==> config.mk <==
export PLATFORM = ihp-sg13g2
export DESIGN_NAME = rom_prefetch
export DESIGN_NICKNAME = d
export VERILOG_FILES = /design/src/rtl/rom_prefetch.sv
export SDC_FILE = /design/constraint.sdc
export NUM_CORES = 1
export LEC_CHECK = 0
export BUFFER_PORTS_ARGS = -buffer_cell sg13g2_buf_2
export CAP_MARGIN = 15
export CORE_AREA = 18 18 136 139
export DETAILED_ROUTE_END_ITERATION = 7
export DIE_AREA = 0 0 154 157
export GPL_TIMING_DRIVEN = 0
export PLACE_DENSITY = 0.8
export SLEW_MARGIN = 20
export SYNTH_ARGS = -nofsm -noshare
export SYNTH_HDL_FRONTEND = slang
export SYNTH_SLANG_ARGS = --single-unit
==> constraint.sdc <==
create_clock -name clk -period 2.4 [get_ports clk]
set_clock_uncertainty 0.2 [all_clocks]
set_input_delay 0.24 -clock clk [delete_from_list [all_inputs] [get_ports clk]]
set_output_delay 0.24 -clock clk [all_outputs]
set_load 0.1 [all_outputs]
==> src/rtl/rom_prefetch.sv <==
// Sequential-address prefetch buffer sitting between a CPU fetch port and a
// single-outstanding-request ROM. Bytes are fetched ahead into a small FIFO;
// a CPU request at the head address hits combinationally, any other address
// flushes the FIFO and restarts prefetch from the requested address.
module rom_prefetch #(
  parameter int DEPTH = 4
) (
  input  logic        clk,
  input  logic        rst,
  input  logic        cpu_req,
  input  logic [11:0] cpu_addr,
  output logic        cpu_valid,
  output logic [7:0]  cpu_data,
  output logic        mem_req,
  output logic [11:0] mem_addr,
  input  logic        mem_ack,
  input  logic [7:0]  mem_data,
  output logic [3:0]  level
);

  localparam int AW = $clog2(DEPTH);
  localparam logic [AW-1:0] PTR_ONE = AW'(1);
  localparam logic [3:0]    LVL_MAX = 4'(DEPTH);

  // DRAIN: a flush abandoned the outstanding request; wait out its ack with
  // the old address still on mem_addr, then restart at the new fetch address.
  typedef enum logic [1:0] {S_IDLE, S_FETCH, S_DRAIN} state_t;

  state_t          r_state;
  logic [7:0]      r_buf [DEPTH];
  logic [AW-1:0]   r_rd_ptr;
  logic [AW-1:0]   r_wr_ptr;
  logic [3:0]      r_level;
  logic [11:0]     r_fetch_addr;
  logic [11:0]     r_mem_addr;
  logic            r_mem_req;

  logic [11:0]     w_head_addr;
  logic            w_flush;
  logic            w_hit;
  logic            w_take;
  logic            w_wr;
  logic [3:0]      w_level_nxt;
  logic [11:0]     w_fetch_nxt;
  logic            w_room;

  // The fetch address only advances on ack, so the head is always
  // fetch_addr - level; an empty buffer puts the head at fetch_addr.
  assign w_head_addr = r_fetch_addr - {8'd0, r_level};
  // Any request not at the head is a miss; a request at fetch_addr with an
  // empty buffer matches the head and simply waits.
  assign w_flush     = cpu_req & (cpu_addr != w_head_addr);
  assign w_hit       = cpu_req & (r_level != 4'd0) & ~w_flush;
  // Ack only completes a live fetch; acks in IDLE or DRAIN carry no data for us.
  assign w_take      = (r_state == S_FETCH) & mem_ack;
  assign w_wr        = w_take & ~w_flush;
  assign w_level_nxt = w_flush ? 4'd0 : (r_level + {3'd0, w_wr} - {3'd0, w_hit});
  assign w_fetch_nxt = w_flush ? cpu_addr : (w_take ? r_fetch_addr + 12'd1 : r_fetch_addr);
  assign w_room      = (w_level_nxt < LVL_MAX);

  assign cpu_valid = w_hit;
  assign cpu_data  = r_buf[r_rd_ptr];
  assign mem_req   = r_mem_req;
  assign mem_addr  = r_mem_addr;
  assign level     = r_level;

  // Occupancy, pointers and the fetch address; a flush empties the FIFO.
  always_ff @(posedge clk) begin
    if (rst) begin
      r_level      <= 4'd0;
      r_rd_ptr     <= '0;
      r_wr_ptr     <= '0;
      r_fetch_addr <= 12'h000;
    end else begin
      r_level      <= w_level_nxt;
      r_fetch_addr <= w_fetch_nxt;
      if (w_flush) begin
        r_rd_ptr <= '0;
        r_wr_ptr <= '0;
      end else begin
        if (w_wr)  r_wr_ptr <= r_wr_ptr + PTR_ONE;
        if (w_hit) r_rd_ptr <= r_rd_ptr + PTR_ONE;
      end
    end
  end

  // Buffer storage: write the acked byte at the tail.
  always_ff @(posedge clk) begin
    if (w_wr) r_buf[r_wr_ptr] <= mem_data;
  end

  // Request FSM; mem_req/mem_addr are registered and mem_addr only moves
  // when no request is outstanding (entering FETCH, or on ack).
  always_ff @(posedge clk) begin
    if (rst) begin
      r_state    <= S_IDLE;
      r_mem_req  <= 1'b0;
      r_mem_addr <= 12'h000;
    end else begin
      case (r_state)
        S_IDLE: begin
          if (w_flush | w_room) begin
            r_state    <= S_FETCH;
            r_mem_req  <= 1'b1;
            r_mem_addr <= w_fetch_nxt;
          end
        end
        S_FETCH: begin
          if (w_flush & ~mem_ack) begin
            r_state <= S_DRAIN;
          end else if (mem_ack) begin
            if (w_flush | w_room) begin
              r_mem_addr <= w_fetch_nxt;
            end else begin
              r_state   <= S_IDLE;
              r_mem_req <= 1'b0;
            end
          end
        end
        S_DRAIN: begin
          if (mem_ack) begin
            r_state    <= S_FETCH;
            r_mem_addr <= w_fetch_nxt;
          end
        end
        default: begin
          r_state   <= S_IDLE;
          r_mem_req <= 1'b0;
        end
      endcase
    end
  end

endmodule

==> impl_metrics.yaml, run 1 <==
outcome:
  status: "finished with violations"
  violations: "fanout limit, setup timing"
timing:
  timing.final.crit_share_pct: 105
  setup_viol: 46
  maxSlewViolCount: 0
  finalCriticalPeriod_ps: 2520
  slew_headroom_pct: 83.8
  rsz0062_at_grt: "yes"
  tns_ps: -2540
  fin_ws_ps: -117
  tightest_slew_ps: 406
  fanout_violations: 1
  hold_violations: 0
  fmax_mhz: 397
logic_synthesis:
  netlist_instances: 390
  ys_ff_latch: 69
  synth_cell_types: 30
  syn_area_per_cell_um2: 18.4
  yosys_warnings: 1
  synth_area_um2: 7170
  ys_seq_area_share_pct: 47.2
power_and_ir_drop:
  power_leakage_nw: 336
  powerDensity_nw_per_um2: 325
  power_mw: 3.11
  vdd_drop_max_uv: 8100
floorplan:
  start_util_pct: 52.0
  coreArea_um2: 13800
  tap_cells: 0
  dieArea_um2: 24200
  row_count: 31
  dieHeight_um: 157
  chipWidth_um: 154
  ios: 50
drt:
  drc: 0
  wl_per_cell_um: 23.4
  drtIter0Drc: 270
  routed_wl_um: 14000
  dr.pass1.iters: 4
  vias_per_cell: 5.73
  vias: 3435
  ant_nets: 0
setup_path:
  r2r_end: "mem_addr[3]"
  cp.arrival_ps: 2530
  crit_type: "reg2reg"
  worstSetupStartpointType: "register"
  reg2regPathDepth: 18
  critPathRequiredTime_ps: 2410
  cp_max_fo: 8
  cp-end-kind: "register"
  reg2reg_from: "level[0]"
  r2r_slack_ps: -120
final_layout:
  syn2layout_area_growth_pct: 33.6
  antenna_cells: 0
  layout-drive-gt1-share_pct: 18.4
  final_util_pct: 69.5
  nNetsFinal: 610
  fin_area_um2: 9580
worst_hold_path:
  hold_depth: 5
  hold_path_startpoint: "cpu_addr[6]"
  holdPathEnd: "r_fetch_addr[6]"
  hold_class: "in2reg"
run:
  drv_cap: 0
placement:
  gp_congestion: 0.485
  portBuffers: 46
  dpl.hpwl_um: 9970
  dpl_cell_area_um2: 8180
grt:
  grt_max_degree: 17
  gr-usage-metal4_pct: 0
  gr-usage-metal2_pct: 22.1
  overflow: 0
  grt_busiest_layer: "Metal2"
  grt_use_metal3_pct: 11.3
  first_global_vias: 3457
  grt_use_total_pct: 7.98
  antenna_found_initial: 0
  grt_pass1_wl_um: 21800
cts:
  insertion_delay_ps: 330
  cts_made_buffers: 17
  cts_sinks: 69
  cts_tree: "done"
  cts.path.max_buffers: 2
  clkTransAtPathRegs_ps: 30
  ctsHtreeMaxLevel: 4
  cts_root_buf: "buf_4"
==> placed cells by master (no fill, tap or decap), types with 3 or more instances in the layout <==
| master | n |
|---|---|
| buf_4 | 10 |
| nor2_1 | 27 |
| buf_1 | 49 |
| or2_1 | 3 |
| inv_1 | 22 |
| buf_8 | 28 |
| buf_16 | 3 |
| o21ai_1 | 15 |
| a21o_1 | 4 |
| a21oi_1 | 14 |
| nand3_1 | 13 |
| nor2b_1 | 25 |
| dfrbpq_2 | 4 |
| nand2b_1 | 5 |
| nand2_1 | 16 |
| tiehi | 69 |
| buf_2 | 53 |
| dfrbpq_1 | 65 |
| mux4_1 | 8 |
| nand3b_1 | 8 |
| xor2_1 | 8 |
| and2_1 | 6 |
| mux2_1 | 51 |
| nor4_1 | 6 |
| nor3_2 | 3 |
| xnor2_1 | 22 |
| nor3_1 | 16 |
| nand4_1 | 6 |
| a221oi_1 | 4 |
| dlygate4sd3_1 | 21 |
| and4_1 | 3 |
==> critical path: stages (launching register included) <==
cell	delay, ps
dfrbpq_2	210
buf_8	80
nand2b_1	80
buf_8	100
buf_1	70
o21ai_1	180
and4_1	200
o21ai_1	70
a21o_1	140
nor3_1	130
o21ai_1	100
buf_2	110
o21ai_1	130
nand4_1	120
nand3_1	70
buf_4	110
buf_8	80
buf_16	70
mux2_1	150
==> worst max path at each step <==
stage,endpoint,cells past startpoint,from
detailed placement,mem_addr[3],16,level[0]
global route,mem_addr[8],17,level[0]
CTS,mem_addr[3],17,level[0]
global placement,mem_addr[4],13,r_fetch_addr[0]
floorplan,mem_addr[5],14,level[2]
finish,mem_addr[3],18,level[0]
==> flip-flops by register name, summed over array words and instances, names as in the netlist, named ones only <==
register	cells
mem_req	1
level	4
r_wr_ptr	2
r_buf	32
r_rd_ptr	2
r_fetch_addr	12
mem_addr	12
r_state	2
==> report_power, final <==
group | switching, mW | internal, mW | total (mW)
clock | 0.340 | 0.534 | 0.874
sequential | 0.0303 | 1.67 | 1.70
combinational | 0.327 | 0.212 | 0.539
total | 0.697 | 2.41 | 3.11
==> Yosys cell counts <==
library cell,instances,share of area [%]
a21o_1,4,0.71
a21oi_1,14,1.8
a221oi_1,4,0.81
a22oi_1,2,0.30
and2_1,6,0.76
and3_1,1,0.18
and4_1,4,0.81
buf_1,20,2.0
buf_2,8,1.0
buf_4,3,0.61
buf_8,3,0.99
dfrbpq_1,69,47
inv_1,13,0.99
mux2_1,51,13
mux4_1,8,4.3
nand2_1,17,1.7
nand2b_1,6,0.76
nand3_1,13,1.6
nand3b_1,8,1.4
nand4_1,6,0.91
nor2_1,29,2.9
nor2b_1,26,3.3
nor3_1,18,2.3
nor3_2,1,0.23
nor4_1,7,1.1
o21ai_1,15,1.9
or2_1,3,0.38
tiehi,1,0.10
xnor2_1,22,4.5
xor2_1,8,1.6
==> logic make-up after synthesis <==
group | Yosys count | share of synthesized area, %
AO/OA/AOI/OAI | 39 | 5.49
AND/OR/NAND/NOR | 145 | 18.4
other | 1 | 0.101
multiplexers | 59 | 17.2
buffers and inverters | 47 | 5.62
flip-flops | 69 | 47.2
XOR/XNOR | 30 | 6.08
==> through the flow <==
step                setup slack [ps]  cells  hold WS (ps)
finish                          -117    599           102
global route                    -240    599          95.5
CTS                            0.610    582          36.6
detailed placement              -756    517           111
global placement                -131    504           108
floorplan                       4.26    458          98.7
==> layer usage <==
layer   vias up  routed length (µm)
Metal1     1755                   -
Metal2     1569                7770
Metal3      109                5420
Metal4        2                 796
Metal5        -                  22
==> layout make-up <==
class,instances,area [µm²]
Buffer,30,336
Clock buffer,21,421
Clock inverter,11,59.9
Fill cell,630,4200
Inverter,13,85.3
Multi-Input combinational cell,273,3420
Sequential cell,69,3390
Tie cell,69,501
Timing Repair Buffer,113,1360
==> what timing repair did <==
action                                  in CTS  in global routing
hold buffers                                21                  0
endpoints found under the setup margin      70                 66
hold endpoints to repair                    47                  0
pin swaps                                    8                  9
resized for setup                           23                 26
setup buffers                               13                 21
(Power assumes the default switching activity.)
==> run 2: changes to the inputs <==
--- a/config.mk
+++ b/config.mk
@@ -5,11 +5,12 @@
 export SDC_FILE = /design/constraint.sdc
 export NUM_CORES = 1
 export LEC_CHECK = 0
+export ABC_AREA = 1
 export BUFFER_PORTS_ARGS = -buffer_cell sg13g2_buf_2
 export CAP_MARGIN = 15
-export CORE_AREA = 18 18 136 139
+export CORE_AREA = 18 18 137 140
 export DETAILED_ROUTE_END_ITERATION = 7
-export DIE_AREA = 0 0 154 157
+export DIE_AREA = 0 0 155 158
 export GPL_TIMING_DRIVEN = 0
 export PLACE_DENSITY = 0.8
 export SLEW_MARGIN = 20
==> run 2 against run 1 <==
Against the previous run:
- the run still ends with fanout limit, setup timing unresolved
- cell count is 31% higher
- cell area is 9.2% higher
- area after synthesis is 2.4% higher
- global-route usage is 1.2 points higher
- maximum frequency is 22% lower
- combinational power is 44% higher
- critical endpoint is now mem_addr[7]
- largest cell class unchanged
- largest power group unchanged
==> impl_metrics.yaml, run 2 <==
drt:
  drt-metal2-wl_um: 9390
  metal3_length_um: 7110
  wl_metal4_um: 2160
  routed_wl_um: 18700
  ant_nets: 0
  drc: 0
  drtIter0Drc: 443
  vias: 4544
  dr.pass1.iters: 5
  wl_per_cell_um: 23.9
  vias_per_cell: 5.80
grt:
  grt_max_degree: 17
  first_global_vias: 4064
  grt_pass1_wl_um: 25400
  overflow: 0
  antenna_found_initial: 0
  grt_use_total_pct: 9.15
floorplan:
  dieHeight_um: 158
  coreArea_um2: 14300
  dieArea_um2: 24500
  row_count: 32
  chipWidth_um: 155
  ios: 50
  tap_cells: 0
  start_util_pct: 51.2
cts:
  clkTransAtPathRegs_ps: 30
  ctsHtreeMaxLevel: 4
  cts_sinks: 69
  cts_root_buf: "buf_4"
  cts_tree: "done"
  cts_made_buffers: 17
  insertion_delay_ps: 340
  cts.path.max_buffers: 2
timing:
  timing.final.crit_share_pct: 134
  setup_viol: 54
  tns_ps: -20690
  hold_violations: 0
  slew_headroom_pct: 91.2
  fin_ws_ps: -810
  tightest_slew_ps: 221
  fanout_violations: 1
  holdWs_ps: 18.3
  maxSlewViolCount: 0
  rsz0062_at_grt: "yes"
  fmax_mhz: 312
  finalCriticalPeriod_ps: 3210
setup_path:
  cpPeakStageDelay_ps: 200
  cp_common_cell: "nand2_2"
  worstSetupStartpointType: "register"
  cp.arrival_ps: 3230
  cp_max_fo: 8
  crit_type: "reg2reg"
  critPathRequiredTime_ps: 2420
  r2r_slack_ps: -810
  crit_path_top_delay_cell: "dfrbpq_2"
  reg2regPathDepth: 32
  cp-end-kind: "register"
logic_synthesis:
  ys_top_cells_by_area: "dfrbpq_1, nand2_1, o21ai_1"
  synth_area_um2: 7340
  ys_ff_latch: 69
  yosysMostFrequentCell: "nand2_1"
  yosys_warnings: 1
  yosys.area.top_type_share_pct: 46.0
  syn_area_per_cell_um2: 13.7
  synth_cell_types: 28
  ys_seq_area_share_pct: 46.0
  synthTopCellsByCount: "nand2_1, dfrbpq_1, nor2_1"
  netlist_instances: 534
  yosysTopAreaCell: "dfrbpq_1"
  synth_flop_cell: "dfrbpq_1"
worst_hold_path:
  hold_depth: 4
  hold_class: "in2reg"
run:
  drv_cap: 0
final_layout:
  antenna_cells: 0
  largest_register_ffs: 32
  n_fill_cell: 597
  final_common_cell: "nand2_1"
  largest-register: "r_buf"
  layout-drive-gt1-share_pct: 26.7
  syn2layout_area_growth_pct: 42.5
  layout_common_cells: "nand2_1, tiehi, buf_1"
  nNetsFinal: 798
placement:
  dpl.hpwl_um: 10900
  portBuffers: 48
  gp_congestion: 0.500
outcome:
  violations: "fanout limit, setup timing"
  status: "finished with violations"
power_and_ir_drop:
  powerDensity_nw_per_um2: 324
  power_leakage_nw: 335
  vdd_drop_max_uv: 4150
[run 2: critical path, delay by kind of cell (launching register included)]
family,cells,cell delay (ps)
DFF,1,200
buffers and inverters,6,470
and+or+nand+nor,25,2090
AOI/OAI and AO/OA,1,90
[run 2: logic make-up after synthesis]
logic type             Yosys count  share of synthesized area [%]
AND/OR/NAND/NOR                280                           32.0
AO/OA/AOI/OAI                   92                           11.8
buffers and inverters           77                           7.09
flip-flops                      69                           46.0
XOR/XNOR                        15                           2.97
other                            1                         0.0989
[run 2: repair_timing]
| item | CTS | global route |
|---|---|---|
| hold buffers | 18 | 0 |
| pin swaps | 18 | 32 |
| resized for setup | 54 | 81 |
| hold endpoints to repair | 43 | 0 |
| setup buffers | 56 | 30 |
| setup endpoints to repair | 70 | 70 |
[run 2: area by class of cell]
class,instances,area [µm²],area share (%)
sequential,69,3390,32.4
tie,69,501,4.79
buffer,19,337,3.23
clock inverter,11,59.9,0.572
multi-input combinational,387,3630,34.7
timing repair buffer,156,1800,17.2
clock buffer,17,392,3.75
inverter,55,347,3.31
[run 2: per-stage QoR]
stage / worst slack [ps] / area, µm² / power (mW) / std cells / util (%)
finish: -810 / 10500 / 3.39 / 783 / 73.0
detailed placement: -1200 / 8470 / 2.42 / 666 / 59.0
CTS: -475 / 9760 / 3.33 / 755 / 68.0
global route: -1030 / 10500 / 3.50 / 783 / 73.0
global placement: -687 / 8350 / 2.40 / 650 / 58.2
floorplan: -676 / 7910 / 2.28 / 602 / -
[run 2: power by group]
group          internal, mW  switching [mW]  total [mW]
logic                 0.263           0.515       0.778
registers              1.70          0.0479        1.75
clock network         0.516           0.345       0.862
total                  2.48           0.909        3.39
[run 2: routing by layer]
metal / part of all wire [%] / up-vias / GRT usage (%)
Metal5: 0.23 / - / 0
Metal4: 12 / 6 / 0.154
Metal3: 38 / 323 / 13.1
Metal2: 50 / 2027 / 25.0
Metal1: - / 2188 / -
[run 2: worst paths after layout]
check	startpoint	endpoint
worst min-delay path	cpu_addr[1]	r_fetch_addr[1]
worst max register to register	r_fetch_addr[0]	mem_addr[7]
worst min register to register	r_buf[0][6]	r_buf[0][6]
worst max-delay path	r_fetch_addr[0]	mem_addr[7]
==> run 3: changes to the inputs <==
--- a/config.mk
+++ b/config.mk
@@ -8,9 +8,9 @@
 export ABC_AREA = 1
 export BUFFER_PORTS_ARGS = -buffer_cell sg13g2_buf_2
 export CAP_MARGIN = 15
-export CORE_AREA = 18 18 137 140
+export CORE_AREA = 18 18 132 146
 export DETAILED_ROUTE_END_ITERATION = 7
-export DIE_AREA = 0 0 155 158
+export DIE_AREA = 0 0 150 164
 export GPL_TIMING_DRIVEN = 0
 export PLACE_DENSITY = 0.8
 export SLEW_MARGIN = 20
==> run 3 against run 2 <==
Against the previous run:
- the run still ends with fanout limit, setup timing unresolved
- cell count shrank 1.1%
- combinational power is essentially flat
- worst hold slack gained 74 ps
- global-route usage shrank 0.097 points
- setup slack lost 140 ps
- first-iteration DRC count shrank 22%
- die area grew 0.45%
- register-to-register slack lost 140 ps
- clock power shrank 0.8%
- largest power group unchanged
==> impl_metrics.yaml, run 3 (synthesized netlist as in run 2, its figures left out) <==
drt:
  metal3_length_um: 6040
  routed_wl_um: 17700
  drt-metal2-wl_um: 10000
  wl_per_cell_um: 22.9
  dr.pass1.iters: 5
  vias_per_cell: 5.76
  vias: 4455
  drc: 0
  drtIter0Drc: 345
  ant_nets: 0
  wl_metal4_um: 1650
timing:
  holdWs_ps: 92.8
  hold_violations: 0
  timing.final.crit_share_pct: 140
  tns_ps: -30150
  fanout_violations: 1
  setup_viol: 68
  fmax_mhz: 298
  slew_headroom_pct: 91.0
  rsz0062_at_grt: "yes"
  finalCriticalPeriod_ps: 3350
  fin_ws_ps: -954
  maxSlewViolCount: 0
  tightest_slew_ps: 226
floorplan:
  dieArea_um2: 24600
  start_util_pct: 51.7
  chipWidth_um: 150
  tap_cells: 0
  row_count: 33
  ios: 50
  dieHeight_um: 164
  coreArea_um2: 14200
placement:
  gp_congestion: 0.490
  dp_slack_ps: -1260
  dpl.hpwl_um: 11200
  portBuffers: 48
power_and_ir_drop:
  powerDensity_nw_per_um2: 322
  power_leakage_nw: 323
  vdd_drop_max_uv: 5040
final_layout:
  layout_common_cells: "nand2_1, tiehi, dfrbpq_1"
  n_fill_cell: 596
  antenna_cells: 0
  layout-drive-gt1-share_pct: 26.9
  final_util_pct: 74.0
  largest-register: "r_buf"
  largest_register_ffs: 32
  syn2layout_area_growth_pct: 43.1
  final_common_cell: "nand2_1"
  nNetsFinal: 789
grt:
  grt_pass1_wl_um: 25300
  antenna_found_initial: 0
  grt_use_total_pct: 9.05
  overflow: 0
  grt_max_degree: 17
  first_global_vias: 4022
cts:
  cts_sinks: 69
  ctsHtreeMaxLevel: 4
  cts_root_buf: "buf_4"
  cts.path.max_buffers: 2
  cts_tree: "done"
  cts_made_buffers: 17
  insertion_delay_ps: 330
  clkTransAtPathRegs_ps: 30
setup_path:
  worstSetupStartpointType: "register"
  cp_max_fo: 8
  cp-end-kind: "register"
  cpPeakStageDelay_ps: 210
  critPathRequiredTime_ps: 2410
  cp_common_cell: "nand2_2"
  cp.arrival_ps: 3360
  crit_type: "reg2reg"
  crit_path_top_delay_cell: "dfrbpq_2"
outcome:
  violations: "fanout limit, setup timing"
  status: "finished with violations"
run:
  drv_cap: 0
worst_hold_path:
  hold_class: "reg2reg"
## run 3: area by class of cell
cell class / instances / area, µm² / share of cell area, %
clock buffers: 17 / 392 / 3.73
clock inverters: 11 / 59.9 / 0.570
multi-input cells: 387 / 3660 / 34.8
inverters: 55 / 345 / 3.28
repair buffers: 146 / 1820 / 17.3
plain buffers: 20 / 343 / 3.26
flip-flops and latches: 69 / 3390 / 32.3
tie cells: 69 / 501 / 4.77
## run 3: power by group
| part | internal (mW) | total [mW] | switching (mW) |
|---|---|---|---|
| sequential | 1.70 | 1.75 | 0.0457 |
| clock | 0.516 | 0.855 | 0.339 |
| combinational | 0.267 | 0.776 | 0.509 |
| total | 2.49 | 3.38 | 0.893 |
## run 3: final timing paths
kind | startpoint | end | slack (ps) | depth (start not counted)
worst max-delay path | r_fetch_addr[1] | mem_addr[11] | -950 | 31
worst min-delay path | r_buf[1][6] | r_buf[1][6] | 90 | 2
worst max register to register | r_fetch_addr[1] | mem_addr[11] | -950 | 31
worst min register to register | r_buf[1][6] | r_buf[1][6] | 90 | 2
## run 3: per-stage QoR
stage	total power [mW]	instance area [µm²]	instances
2_1_floorplan	2.28	7910	602
3_3_place_gp	2.39	8350	650
3_5_place_dp	2.42	8470	666
4_1_cts	3.33	9880	742
5_1_grt	3.49	10500	774
6_report	3.38	10500	774
## run 3: timing repair
action | in CTS | in global routing
hold buffers | 22 | 0
endpoints found under the setup margin | 70 | 70
resized for setup | 64 | 66
hold endpoints to repair | 47 | 0
pin swaps | 14 | 27
setup buffers | 27 | 38
## run 3: critical path: cells and delay by family (launching register included)
family          cells  cell delay, ps
buf+inv             7             590
flops               1             210
xor+xnor            1             120
simple gates       21            1870
compound gates      2             240
## run 3: routing by layer
| layer | vias up | track usage (%) | part of all wire (%) |
|---|---|---|---|
| Metal5 | - | 0 | 0.19 |
| Metal4 | 4 | 0.522 | 9.3 |
| Metal3 | 260 | 11.7 | 34 |
| Metal2 | 2015 | 25.6 | 56 |
| Metal1 | 2176 | - | - |
